==> src/rtl/core_writeback_stage.sv <==
// core_writeback_stage
//   Drives the core register file's single write port. Each cycle it picks one
//   result, in priority order: ALU, then the long-latency FIFO head, then an
//   LSU result passed straight through. The chosen result is registered onto
//   rf_we/rf_write_addr/rf_write_data. A 32-bit pending-write scoreboard lets
//   decode stall reads of registers whose writes have not landed yet.
//
// Ports
//   clk, rst                       clock, synchronous active-high reset
//   issue_valid/issue_rd           issued instruction that will write issue_rd
//   alu_valid/alu_rd/alu_data      single-cycle result, always accepted
//   lsu_valid/lsu_ready/lsu_rd/lsu_data
//                                  long-latency result, valid/ready handshake
//   rf_we/rf_write_addr/rf_write_data
//                                  registered register-file write port
//   chk_addr0/1, chk_busy0/1       scoreboard lookups for decode (combinational)
//   fifo_count                     number of buffered long-latency results
module core_writeback_stage #(
  parameter int unsigned DATA_WIDTH = 32,
  parameter int unsigned FIFO_DEPTH = 2
) (
  input  logic                          clk,
  input  logic                          rst,
  input  logic                          issue_valid,
  input  logic [4:0]                    issue_rd,
  input  logic                          alu_valid,
  input  logic [4:0]                    alu_rd,
  input  logic [DATA_WIDTH-1:0]         alu_data,
  input  logic                          lsu_valid,
  output logic                          lsu_ready,
  input  logic [4:0]                    lsu_rd,
  input  logic [DATA_WIDTH-1:0]         lsu_data,
  output logic                          rf_we,
  output logic [4:0]                    rf_write_addr,
  output logic [DATA_WIDTH-1:0]         rf_write_data,
  input  logic [4:0]                    chk_addr0,
  input  logic [4:0]                    chk_addr1,
  output logic                          chk_busy0,
  output logic                          chk_busy1,
  output logic [$clog2(FIFO_DEPTH):0]   fifo_count
);

  localparam int unsigned AW = $clog2(FIFO_DEPTH);
  localparam int unsigned CW = AW + 1;
  localparam logic [CW-1:0] DEPTH_C = CW'(FIFO_DEPTH);

  logic [4:0]            fifo_rd_q   [FIFO_DEPTH];
  logic [DATA_WIDTH-1:0] fifo_data_q [FIFO_DEPTH];
  logic [AW-1:0]         wr_ptr_q;
  logic [AW-1:0]         rd_ptr_q;
  logic [CW-1:0]         count_q;
  logic [31:0]           busy_q;
  logic [31:0]           busy_d;

  logic                  fifo_empty;
  logic                  fifo_full;
  logic                  lsu_xfer;
  logic                  alu_sel;
  logic                  fifo_pop;
  logic                  lsu_bypass;
  logic                  fifo_push;
  logic                  sel_valid;
  logic [4:0]            sel_rd;
  logic [DATA_WIDTH-1:0] sel_data;

  assign fifo_empty = (count_q == '0);
  assign fifo_full  = (count_q == DEPTH_C);

  // Based on the registered count only, so ready cannot rise in the same
  // cycle a full FIFO pops.
  assign lsu_ready  = !fifo_full && !rst;
  assign lsu_xfer   = lsu_valid && lsu_ready;

  // x0 ALU results are dropped and leave the port free for the FIFO head.
  assign alu_sel    = alu_valid && (alu_rd != 5'd0);
  assign fifo_pop   = !alu_sel && !fifo_empty;
  assign lsu_bypass = !alu_sel && fifo_empty && lsu_xfer && (lsu_rd != 5'd0);
  assign fifo_push  = lsu_xfer && (lsu_rd != 5'd0) && !lsu_bypass;

  always_comb begin
    sel_valid = 1'b0;
    sel_rd    = '0;
    sel_data  = '0;
    if (alu_sel) begin
      sel_valid = 1'b1;
      sel_rd    = alu_rd;
      sel_data  = alu_data;
    end else if (fifo_pop) begin
      sel_valid = 1'b1;
      sel_rd    = fifo_rd_q[rd_ptr_q];
      sel_data  = fifo_data_q[rd_ptr_q];
    end else if (lsu_bypass) begin
      sel_valid = 1'b1;
      sel_rd    = lsu_rd;
      sel_data  = lsu_data;
    end
  end

  always_ff @(posedge clk) begin
    if (fifo_push) begin
      fifo_rd_q[wr_ptr_q]   <= lsu_rd;
      fifo_data_q[wr_ptr_q] <= lsu_data;
    end
  end

  always_ff @(posedge clk) begin
    if (rst) begin
      wr_ptr_q <= '0;
      rd_ptr_q <= '0;
      count_q  <= '0;
    end else begin
      if (fifo_push) wr_ptr_q <= wr_ptr_q + AW'(1);
      if (fifo_pop)  rd_ptr_q <= rd_ptr_q + AW'(1);
      if (fifo_push && !fifo_pop)      count_q <= count_q + CW'(1);
      else if (fifo_pop && !fifo_push) count_q <= count_q - CW'(1);
    end
  end

  always_ff @(posedge clk) begin
    if (rst) begin
      rf_we         <= 1'b0;
      rf_write_addr <= '0;
      rf_write_data <= '0;
    end else begin
      rf_we <= sel_valid;
      if (sel_valid) begin
        rf_write_addr <= sel_rd;
        rf_write_data <= sel_data;
      end
    end
  end

  // Clear lands on the same edge the register file stores the data; a new
  // issue to the same rd at that edge must survive, so set is applied last.
  always_comb begin
    busy_d = busy_q;
    if (rf_we) busy_d[rf_write_addr] = 1'b0;
    if (issue_valid && (issue_rd != 5'd0)) busy_d[issue_rd] = 1'b1;
    busy_d[0] = 1'b0;
  end

  always_ff @(posedge clk) begin
    if (rst) busy_q <= '0;
    else     busy_q <= busy_d;
  end

  assign chk_busy0  = busy_q[chk_addr0];
  assign chk_busy1  = busy_q[chk_addr1];
  assign fifo_count = count_q;

endmodule

==> config.mk <==
export PLATFORM = ihp-sg13g2
export DESIGN_NAME = core_writeback_stage
export DESIGN_NICKNAME = d
export VERILOG_FILES = /design/src/rtl/core_writeback_stage.sv
export SDC_FILE = /design/constraint.sdc
export NUM_CORES = 1
export LEC_CHECK = 0
export BUFFER_PORTS_ARGS = -buffer_cell sg13g2_buf_2
export CAP_MARGIN = 10
export CORE_ASPECT_RATIO = 1.4
export CORE_UTILIZATION = 39
export CTS_BUF_LIST = sg13g2_buf_4
export CTS_CLUSTER_SIZE = 4
export DETAILED_ROUTE_END_ITERATION = 7
export RECOVER_POWER = 25
export SYNTH_ARGS = -nofsm -noshare
export SYNTH_HDL_FRONTEND = slang
export SYNTH_SLANG_ARGS = --single-unit
export TNS_END_PERCENT = 5
==> constraint.sdc <==
create_clock -name clk -period 1.5 [get_ports clk]
set_clock_uncertainty 0.1 [all_clocks]
set_input_delay 0.225 -clock clk [delete_from_list [all_inputs] [get_ports clk]]
set_output_delay 0.225 -clock clk [all_outputs]
set_load 0.1 [all_outputs]
==> out/metrics.sh, run 1 <==
STATUS='complete, but fails checks'
FAILED_CHECKS='max-fanout violations, negative setup slack'
MIN-DELAY-START='issue_rd[3]'
CLOCK_TREE_FROM_TRITONCTS='done'
NUMBER_OF_MAX_CAPACITANCE_VIOLATIONS_REPORTED=0
CLOCK_PATH_BUFFERS=3
ANT_NETS=0
CLKLATENCYLATEPIN_NS=0.39
CRITPATHARRIVALTIME_NS=1.34
RSZ_0062_RAISED_AFTER_GLOBAL_ROUTING='true'
AREA.GROWTH.SYNTH_TO_FINAL_PCT=31.3
POWER_LEAKAGE_nW=1230
WORSTHOLDPATHTYPE='input pin to register'
FLOORPLAN.DIE.WIDTH_UM=199
TIMING.FINAL.CRIT_SHARE=1.11
NUMBER_OF_TAP_CELLS_ADDED_AT_FLOORPLAN=0
GR-USAGE-ALL-LAYERS=0.0836
FINAL_HOLD_VIOL_COUNT=0
FIRST_GLOBAL_VIAS=7588
MULTIINPUTGATEAREA_SQ_UM=6470
FINALMAXSLEWVIOLATIONS=0
FIRSTDRTPASSITERS=5
CLK_TRANSITION_REPORTED_PATHS_NS=0.04
TIGHTEST_SLEW_NS=0.449
FINAL_NET_COUNT=1339
SYN_AREA_SQ_UM=14700
FLOORPLAN.IO_PINS=137
GPL.FINAL_WEIGHTED_CONGESTION=0.534
TOTAL_OF_ENDPOINTS_WITH_NEGATIVE_SETUP_SLACK_IN_THE_FINAL_REPORT=2
CRITICAL_PATH.CELL_CHAIN='mux2_1 -> nor3_1 -> nor3_1 -> nand4_1 -> nand4_1 -> buf_16'
SYNTH_FF_TYPE='dfrbpq_1'
ANTENNA-DIODE-COUNT=0
DRT_DRC_VIOLATIONS_LEFT=0
DR.FIRST_ITER.DRC_COUNT=436
INITIAL_CORE_UTIL=0.396
FINALNONFILLERCELLS=1256
IRDROPWORSTVDD_V=0.00617
OVERFLOW=0
FANOUT_VIOLATIONS=1
PLACEMENT.CELL_AREA_SQ_UM=17200
FMAXACHIEVABLE_MHz=601
PATH_CLASS='register to output port'
CTS_ROOT_BUF='buf_4'
CORE_AREA_SQ_UM=37000
POST-ROUTE-UTIL=0.521
PLACEMENT_ROWS=60
SYNTH_SEQ_AREA_SHARE=0.494
AVGROUTEDWIREPERCELL_UM=26.0
TIMING.CRITICAL_PATH.MAX_DELAY_FAMILY='simple AND/OR/NAND/NOR gates'
WORST_SETUP_PATH_START_KIND='register'
TRITONCTS.NUM_BUFFERS=49
TRITONCTS_NUM_SINKS=148
FINAL.SETUP.WORST_SLACK_NS=-0.164
FIN_CRIT_NS=1.66
FINALPOWER_mW=11.0
FILLER_CELLS_INSERTED=2087
CP_DATA_REQUIRED_TIME_NS=1.17
SYNTH.DISTINCT_CELLS=31
DRT_WL_TOTAL_UM=32600
DP_HPWL_UM=25500
PATH_BUF_INV=1
SLOWEST_STAGE='nand4_1'
DIE-HEIGHT_UM=265
YOSYSWARNINGCOUNT=1
CRIT_FANOUT=3
CRITICAL-PATH-MAX-STAGE-DELAY_NS=0.23
WIRE_LENGTH_OF_THE_FIRST_GLOBAL_ROUTING_PASS_UM=51100
VIASPERCELL=5.72
VIAS=7189
PRECTSSETUPSLACK_NS=-0.0467
P_PER_AREA_nW_PER_UM2=570
SYNTH_SEQ_CELLS=148
PLACEMENT.IO_BUFFERS=136
CRIT_PATH_START='busy_q[19]$_SDFF_PP0_'
WORSTREG2REGSTART='fifo_count[1]$_SDFFE_PP0P_'
DIEAREA_SQ_UM=52600
SYN_AVG_CELL_AREA_SQ_UM=18.3
GRT_MAX_DEGREE=17
MAX_SLEW_MARGIN=0.821
FINAL_LAYOUT_SIZE_SUFFIX_GT1_FRAC=0.193
ANTENNA_FOUND_INITIAL=0
HTREEDEPTH=5
ENDPOINT_KIND='output port'
DESIGN_AREA_SQ_UM=19300
SEQUENTIAL_CELL_AREA_SQ_UM=7270
SYNTHESIS.INSTANCES=804
POST-PLACE-CELLS=1121
[power breakdown]
part	internal, mW	total, mW	switching (mW)
registers	6.39	6.67	0.278
clock network	1.22	2.23	1.01
logic	1.00	2.10	1.09
total	8.61	11.0	2.38
[through the flow]
| step | hold slack [ns] | setup TNS [ns] |
|---|---|---|
| 3_3_place_gp | 0.196 | -0.516 |
| 2_1_floorplan | 0.191 | -0.523 |
| 5_1_grt | 0.00622 | -1.73 |
| 6_report | 0.0365 | -0.310 |
| 4_1_cts | 0.00571 | -0.361 |
| 3_5_place_dp | 0.198 | -0.507 |
[synth_stat cells (4+ instances only)]
library cell / number / area share
buf_8: 7 / 0.011
nand3_1: 9 / 0.0056
nor2_1: 83 / 0.041
nand2b_1: 14 / 0.0087
buf_4: 11 / 0.011
nand2_1: 47 / 0.023
nand4_1: 8 / 0.0059
a21oi_1: 35 / 0.022
mux4_1: 4 / 0.010
nor2b_1: 9 / 0.0056
o21ai_1: 51 / 0.032
nor3_1: 114 / 0.070
a22oi_1: 5 / 0.0037
dfrbpq_1: 148 / 0.49
mux2_1: 120 / 0.15
and2_1: 5 / 0.0031
buf_2: 23 / 0.014
inv_1: 15 / 0.0056
buf_1: 31 / 0.015
a221oi_1: 43 / 0.043
[registers in the layout (all words and copies together), names as in the netlist, named ones only]
| name | count |
|---|---|
| fifo_rd_q | 10 |
| fifo_data_q | 64 |
| fifo_count | 2 |
| rf_write_addr | 5 |
| rd_ptr_q | 1 |
| wr_ptr_q | 1 |
| busy_q | 31 |
| rf_write_data | 32 |
| rf_we | 1 |
[final timing paths]
| kind | to | slack, ns | depth (start not counted) |
|---|---|---|---|
| hold / removal | busy_q[3]$_SDFF_PP0_ | 0.04 | 4 |
| hold reg to reg | rf_write_data[3]$_SDFFE_PP0P_ | 0.21 | 2 |
| setup reg to reg | fifo_data_q[0][24]$_DFFE_PP_ | 0.09 | 6 |
| setup / recovery | chk_busy1 | -0.16 | 6 |
[final cells by class]
class | count | share of cell area
tie | 148 | 0.0557
clock inverter | 13 | 0.00367
multi-input combinational | 565 | 0.336
sequential | 148 | 0.377
clock buffer | 49 | 0.0369
inverter | 15 | 0.00433
timing repair buffer | 318 | 0.186
[cell families after synthesis]
logic type,share of synthesized area
AOI/OAI and AO/OA,0.103
xor gates and xnor gates,0.00297
buffers and inverters,0.0665
DFF,0.494
muxes,0.159
other,0.000495
and+or+nand+nor,0.174
[what timing repair did]
item,CTS,global route
resized for setup,22,15
hold buffers,68,0
gates cloned,0,0
setup endpoints to repair,10,41
pin swaps,9,7
setup buffers,3,2
endpoints found under the hold margin,100,0
[routing by layer]
layer	part of all wire	global-route usage	vias up	wire length (um)
Metal1	-	-	3761	-
Metal2	0.56	0.226	3272	18400
Metal3	0.40	0.119	156	13000
Metal4	0.037	0.000586	0	1220
Metal5	0	0	-	0
[cell usage in the layout, fill, tap and decap left out, types with 27 or more instances in the layout]
cell type	count
nor3_1	110
buf_4	65
inv_1	27
buf_2	139
a221oi_1	43
buf_1	81
a21oi_1	35
tiehi	148
dfrbpq_1	136
o21ai_1	51
nor2_1	83
nand2_1	47
dlygate4sd3_1	68
mux2_1	120
[worst reg2reg max path, stage delays in order (launching register included)]
cell	delay [ns]
dfrbpq_2	0.22
nor2b_2	0.11
or2_1	0.12
nor3_2	0.11
nor2b_2	0.26
buf_4	0.21
mux2_1	0.18
Note: power is estimated with default switching activity, not from simulation.
==> run 2: changes to the inputs <==
--- a/config.mk
+++ b/config.mk
@@ -5,6 +5,7 @@
 export SDC_FILE = /design/constraint.sdc
 export NUM_CORES = 1
 export LEC_CHECK = 0
+export ABC_AREA = 1
 export BUFFER_PORTS_ARGS = -buffer_cell sg13g2_buf_2
 export CAP_MARGIN = 10
 export CORE_ASPECT_RATIO = 1.4
==> out/metrics.sh, run 2 <==
STATUS='complete, but fails checks'
FAILED_CHECKS='max-fanout violations, negative setup slack'
TRITONCTS_NUM_SINKS=148
AREA.GROWTH.SYNTH_TO_FINAL_PCT=28.5
TOP_LIBRARY_CELLS_BY_USAGE_IN_THE_LAYOUT_FILL_AND_TAPS_ASIDE='nand2_1 (292), tiehi (148), o21ai_1 (140)'
SYNTHDOMINANTAREACELLTYPE='dfrbpq_1'
AVGROUTEDWIREPERCELL_UM=23.1
FINALMAXSLEWVIOLATIONS=0
SYNTH.DISTINCT_CELLS=25
MOSTFREQUENTLAYOUTCELL='nand2_1'
SYNTH_SEQ_AREA_SHARE=0.480
MAX_SLEW_MARGIN=0.818
SLOWEST_STAGE='dfrbpq_2'
POST-SYNTH-TOP-AREA-FRACTION=0.480
MOST_NUMEROUS_CELL_TYPES_IN_THE_SYNTHESIZED_NETLIST='nand2_1 (308), dfrbpq_1 (148), o21ai_1 (140)'
FINALNONFILLERCELLS=1469
FINAL_LAYOUT_SIZE_SUFFIX_GT1_FRAC=0.175
SEQUENTIALPOWERSHARE=0.613
FMAXACHIEVABLE_MHz=655
LAYOUT_TOP_REGISTERS='fifo_data_q: 64 flops, rf_write_data: 32 flops, busy_q: 31 flops'
GR-USAGE-ALL-LAYERS=0.0846
IRDROPWORSTVDD_V=0.0165
OVERFLOW=0
ANTENNA_FOUND_INITIAL=0
SYNTH_FF_TYPE='dfrbpq_1'
DR.FIRST_ITER.DRC_COUNT=476
SYNTH_SEQ_CELLS=148
TOTAL_OF_ENDPOINTS_WITH_NEGATIVE_SETUP_SLACK_IN_THE_FINAL_REPORT=2
POWER_FRAC_CLOCK=0.218
DRT_WL_TOTAL_UM=34000
NUMBER_OF_TAP_CELLS_ADDED_AT_FLOORPLAN=0
PLACEMENT_ROWS=61
DIE-HEIGHT_UM=268
DP_HPWL_UM=26900
NUMBER_OF_MAX_CAPACITANCE_VIOLATIONS_REPORTED=0
POWER.SHARE.SWITCHING=0.224
FINAL_HOLD_VIOL_COUNT=0
CLK_TRANSITION_REPORTED_PATHS_NS=0.04
CLOCK_PATH_BUFFERS=3
DIEAREA_SQ_UM=54000
SEQUENTIAL_CELL_AREA_SQ_UM=7270
WORSTHOLDPATHTYPE='input pin to register'
CORE_AREA_SQ_UM=38300
VIAS=7981
VIASPERCELL=5.43
TIMING.FINAL.CRIT_SHARE=1.02
WORST_SETUP_PATH_START_KIND='register'
INITIAL_CORE_UTIL=0.395
FIRSTDRTPASSITERS=4
FINAL_NET_COUNT=1553
CRITPATHARRIVALTIME_NS=1.20
FLOORPLAN.IO_PINS=137
INTERNAL_POWER_mW=8.02
TRITONCTS.NUM_BUFFERS=49
FILLER_CELLS_INSERTED=2304
TIGHTEST_SLEW_NS=0.455
HTREEDEPTH=5
CLKLATENCYLATEPIN_NS=0.38
POWER.NET_SWITCHING_mW=2.31
DESIGN_AREA_SQ_UM=19400
SYN_AVG_CELL_AREA_SQ_UM=14.7
MULTIINPUTGATEAREA_SQ_UM=6470
CTS_ROOT_BUF='buf_4'
FLIP_FLOP_COUNT_OF_THE_LARGEST_REGISTER_ALL_COPIES_AND_WORDS_ADDED=64
CP_DATA_REQUIRED_TIME_NS=1.17
FINAL.SETUP.WORST_SLACK_NS=-0.0257
TOP_REGISTER_BY_NUMBER_OF_FLIP_FLOPS='fifo_data_q'
SYNTHESIS.INSTANCES=1032
FANOUT_VIOLATIONS=1
POWER_LEAKAGE_nW=1270
PATH_CLASS='register to output port'
FIRST_GLOBAL_VIAS=8048
ENDPOINT_KIND='output port'
PLACEMENT.CELL_AREA_SQ_UM=17800
FLOORPLAN.DIE.WIDTH_UM=201
ANTENNA-DIODE-COUNT=0
WIRE_LENGTH_OF_THE_FIRST_GLOBAL_ROUTING_PASS_UM=53200
P_PER_AREA_nW_PER_UM2=532
GPL.FINAL_WEIGHTED_CONGESTION=0.516
CRITICAL_PATH.MOST_COMMON_CELL='nand2_2'
POST-SYNTH-TOP-COUNT-CELL='nand2_1'
POST-PLACE-CELLS=1356
PRECTSSETUPSLACK_NS=-0.0259
CRITICAL_PATH.CELL_CHAIN='nand2_2 -> nand2_2 -> nand2_2 -> nand3_1 -> nand3_1 -> nand2_1 -> nand2_2 -> nand2_2 -> buf_16'
TOTALNEGATIVESETUPSLACK_NS=-0.0315
SYNTH_TOP_CELLS_BY_AREA='dfrbpq_1 (48%), nand2_1 (15%), o21ai_1 (8.4%), nand3_1 (5.3%), mux2_1 (4.4%)'
ANT_NETS=0
CRIT_FANOUT=2
DRT_DRC_VIOLATIONS_LEFT=0
YOSYSWARNINGCOUNT=1
GRT_MAX_DEGREE=17
CRITICAL-PATH-MAX-STAGE-DELAY_NS=0.19
FIN_CRIT_NS=1.53
SYN_AREA_SQ_UM=15100
PLACEMENT.IO_BUFFERS=136
RSZ_0062_RAISED_AFTER_GLOBAL_ROUTING='true'
POWER.COMBINATIONAL.FRACTION=0.170
CLOCK_TREE_FROM_TRITONCTS='done'
run 2: logic make-up after synthesis:
group,share of synthesized area
other,0.000480
and+or+nand+nor,0.249
DFF,0.480
muxes,0.0444
buffers and inverters,0.0964
AOI/OAI and AO/OA,0.130
run 2: stage by stage:
step           power (mW)   util  hold slack, ns
2_1_floorplan        7.55      -           0.166
3_3_place_gp         8.04  0.465           0.175
3_5_place_dp         8.08  0.465           0.180
4_1_cts              10.4  0.505        0.000677
5_1_grt              10.8  0.507         0.00234
6_report             10.3  0.507          0.0230
run 2: layout make-up:
class | instances | share of cell area
flip-flops and latches | 148 | 0.374
multi-input cells | 739 | 0.333
repair buffers | 299 | 0.176
tie cells | 148 | 0.0553
clock buffers | 49 | 0.0366
inverters | 74 | 0.0219
clock inverters | 12 | 0.00336
run 2: final timing paths:
path | slack [ns] | cells after the start | end | startpoint
worst max-delay path | -0.03 | 9 | chk_busy0 | busy_q[8]$_SDFF_PP0_
worst min-delay path | 0.02 | 5 | rf_write_data[16]$_SDFFE_PP0P_ | alu_data[16]
worst max register to register | 0.13 | 11 | fifo_data_q[1][26]$_DFFE_PP_ | fifo_count[0]$_SDFFE_PP0P_
worst min register to register | 0.19 | 2 | fifo_data_q[1][6]$_DFFE_PP_ | fifo_data_q[1][6]$_DFFE_PP_
run 2: per-layer routing:
layer	up-vias	global-route usage	wire length, um
Metal1	4204	-	-
Metal2	3538	0.224	18800
Metal3	235	0.121	13400
Metal4	4	0.00224	1730
Metal5	-	0	37
run 2: power groups by stage:
stage               Clock (mW)  Sequential, mW  Combinational [mW]
finish                    2.25            6.33                1.76
global route              2.46            6.38                1.93
CTS                       2.28            6.33                1.76
detailed placement           0            6.39                1.69
global placement             0            6.38                1.66
floorplan                    0            6.66               0.892
run 2: repair_timing:
action                     4_1_cts  5_1_grt
hold buffers                    39        7
hold endpoints to repair       110        6
setup buffers                    6        0
pin swaps                        9        3
setup endpoints to repair        2       28
gates resized for setup         18       13
run 2: critical path, delay by kind of cell (launching register included):
family | cells | cell delay [ns]
buf+inv | 1 | 0.10
flops | 1 | 0.19
simple gates | 8 | 0.54
==> run 3: changes to the inputs <==
--- a/config.mk
+++ b/config.mk
@@ -9,10 +9,11 @@
 export BUFFER_PORTS_ARGS = -buffer_cell sg13g2_buf_2
 export CAP_MARGIN = 10
 export CORE_ASPECT_RATIO = 1.4
-export CORE_UTILIZATION = 39
+export CORE_UTILIZATION = 55
 export CTS_BUF_LIST = sg13g2_buf_4
 export CTS_CLUSTER_SIZE = 4
 export DETAILED_ROUTE_END_ITERATION = 7
+export PLACE_DENSITY = 0.79
 export RECOVER_POWER = 25
 export SYNTH_ARGS = -nofsm -noshare
 export SYNTH_HDL_FRONTEND = slang
==> out/metrics.sh, run 3 (synthesized netlist as in run 2, its figures left out) <==
REGTOREGSETUPSLACK_NS=0.14
TOP_REGISTER_BY_NUMBER_OF_FLIP_FLOPS='fifo_data_q'
OVERFLOW=0
ANTENNA_FOUND_INITIAL=0
WORST_R2R_ENDPOINT='rf_write_data[31]$_SDFFE_PP0P_'
CLOCK_PATH_BUFFERS=3
FLIP_FLOP_COUNT_OF_THE_LARGEST_REGISTER_ALL_COPIES_AND_WORDS_ADDED=64
GR-USAGE-METAL3=0.147
PRECTSSETUPSLACK_NS=-0.0434
STATUS='complete, but fails checks'
SEQUENTIAL_CELL_AREA_SQ_UM=7270
MOSTFREQUENTLAYOUTCELL='nand2_1'
FILLER_CELLS_INSERTED=1330
WORSTHOLDPATHTYPE='input pin to register'
FANOUT_VIOLATIONS=1
CLOCK_TREE_FROM_TRITONCTS='done'
FIRST_GLOBAL_VIAS=7971
ANT_NETS=0
GR-MAX-USAGE-LAYER='Metal2'
FIN_CRIT_NS=1.51
FINALNONFILLERCELLS=1467
RSZ_0062_RAISED_AFTER_GLOBAL_ROUTING='true'
DRT_WL_TOTAL_UM=32800
FAILED_CHECKS='max-fanout violations, negative setup slack'
GROUTE.LAYER.METAL4.USAGE=0.00484
TOTALNEGATIVESETUPSLACK_NS=-0.0146
DIEAREA_SQ_UM=40500
GPL.FINAL_WEIGHTED_CONGESTION=0.518
FINALMAXSLEWVIOLATIONS=0
DRT_DRC_VIOLATIONS_LEFT=0
VIASPERCELL=5.47
NUMBER_OF_MAX_CAPACITANCE_VIOLATIONS_REPORTED=0
WORSTREG2REGSTART='fifo_count[0]$_SDFFE_PP0P_'
GRT_MAX_DEGREE=17
DIE-HEIGHT_UM=231
WORST_SETUP_PATH_START_KIND='input pin'
FINAL.SETUP.WORST_SLACK_NS=-0.0146
FINALPOWER_mW=10.3
CTS_ROOT_BUF='buf_4'
PLACEMENT.CELL_AREA_SQ_UM=17600
TIMING.FINAL.CRIT_SHARE=1.01
DP_HPWL_UM=25300
WORSTSETUPENDPOINT='chk_busy1'
METAL2_LAYER_USAGE_REPORTED_BY_GLOBAL_ROUTE=0.304
NUMBER_OF_TAP_CELLS_ADDED_AT_FLOORPLAN=0
PLACEMENT.IO_BUFFERS=136
AVGROUTEDWIREPERCELL_UM=22.4
P_PER_AREA_nW_PER_UM2=537
PATH_CLASS='input pin to output port'
IRDROPWORSTVDD_V=0.0102
METAL3_WIRE_LENGTH_UM=12700
DR.FIRST_ITER.DRC_COUNT=443
INITIAL_CORE_UTIL=0.561
WIRE_LENGTH_OF_THE_FIRST_GLOBAL_ROUTING_PASS_UM=51800
CLK_TRANSITION_REPORTED_PATHS_NS=0.04
FINALHOLDWORSTSLACK_NS=0.0265
ANTENNA-DIODE-COUNT=0
VIAS=8031
FIRSTDRTPASSITERS=5
TOP_LIBRARY_CELLS_BY_USAGE_IN_THE_LAYOUT_FILL_AND_TAPS_ASIDE='nand2_1 (295), tiehi (148), o21ai_1 (140)'
POST-ROUTE-UTIL=0.715
CRIT_PATH_START='chk_addr1[2]'
CORE_AREA_SQ_UM=26900
CLKLATENCYLATEPIN_NS=0.39
HTREEDEPTH=5
AREA.GROWTH.SYNTH_TO_FINAL_PCT=27.3
POST-PLACE-CELLS=1352
METAL4ROUTEDLENGTH_UM=1620
PLACEMENT_ROWS=51
TIGHTEST_SLEW_NS=0.434
DESIGN_AREA_SQ_UM=19200
GR-USAGE-ALL-LAYERS=0.109
MAX_SLEW_MARGIN=0.827
TRITONCTS.NUM_BUFFERS=49
CRIT_FANOUT=8
ENDPOINT_KIND='output port'
CRITPATHARRIVALTIME_NS=1.19
MULTIINPUTGATEAREA_SQ_UM=6480
FINAL_LAYOUT_SIZE_SUFFIX_GT1_FRAC=0.164
FMAXACHIEVABLE_MHz=660
FLOORPLAN.DIE.WIDTH_UM=175
FINAL_NET_COUNT=1551
FINAL_HOLD_VIOL_COUNT=0
CP_DATA_REQUIRED_TIME_NS=1.17
ROUTE.LAYER.METAL2.WL_UM=18500
TOTAL_OF_ENDPOINTS_WITH_NEGATIVE_SETUP_SLACK_IN_THE_FINAL_REPORT=1
TRITONCTS_NUM_SINKS=148
POWER_LEAKAGE_nW=586
FLOORPLAN.IO_PINS=137
LAYOUT_TOP_REGISTERS='fifo_data_q: 64 flops, rf_write_data: 32 flops, busy_q: 31 flops'
REG2REG_DEPTH=11
[run 3: cell count changes in the layout (fill, tap and decap cells not counted), moves of 2 or more]
cell	delta
a21oi_1	-2
a21oi_2	+2
buf_1	+18
buf_2	-9
buf_4	-2
buf_8	-10
dfrbpq_1	-2
dfrbpq_2	+2
nand2_1	+3
nand2_2	-3
[run 3: power by group]
| part | switching [mW] | internal (mW) | total, mW |
|---|---|---|---|
| Clock | 1.06 | 1.22 | 2.27 |
| Combinational | 1.07 | 0.658 | 1.73 |
| Sequential | 0.214 | 6.12 | 6.34 |
| Total | 2.34 | 8.00 | 10.3 |
[run 3: routing by layer]
metal / up-vias / share of wire
Metal5: - / 0
Metal4: 0 / 0.049
Metal3: 227 / 0.39
Metal2: 3591 / 0.56
Metal1: 4213 / -
[run 3: cell type report]
class                      count  share of cell area
clock buffer                  49              0.0369
clock inverter                12             0.00339
inverter                      74              0.0222
multi-input combinational    739               0.337
sequential                   148               0.378
tie                          148              0.0558
timing repair buffer         297               0.167
[run 3: worst min path at each step]
stage	slack (ns)	depth (start not counted)	endpoint	start
finish	0.03	5	rf_write_data[1]$_SDFFE_PP0P_	alu_data[1]
global route	0.003	4	rf_write_addr[0]$_SDFFE_PP0P_	lsu_rd[0]
global placement	0.17	2	fifo_data_q[0][5]$_DFFE_PP_	fifo_data_q[0][5]$_DFFE_PP_
floorplan	0.17	2	fifo_data_q[0][10]$_DFFE_PP_	fifo_data_q[0][10]$_DFFE_PP_
detailed placement	0.18	2	fifo_data_q[0][28]$_DFFE_PP_	fifo_data_q[0][28]$_DFFE_PP_
CTS	0.001	5	rf_write_data[6]$_SDFFE_PP0P_	alu_data[6]
[run 3: what timing repair did]
action                     4_1_cts  5_1_grt
hold buffers                    40        7
setup endpoints to repair        2       35
hold endpoints to repair       113        7
gates resized for setup         22       12
setup buffers                    4        3
pin swaps                       11       10
[run 3: critical path, stage by stage]
cell,delay [ns]
buf_2,0.11
inv_1,0.13
buf_4,0.15
nand2_1,0.06
nand3_1,0.04
nand2_1,0.06
nand2_1,0.04
nand3_1,0.11
nand2_2,0.06
nand2_2,0.05
nand2_2,0.06
buf_16,0.09
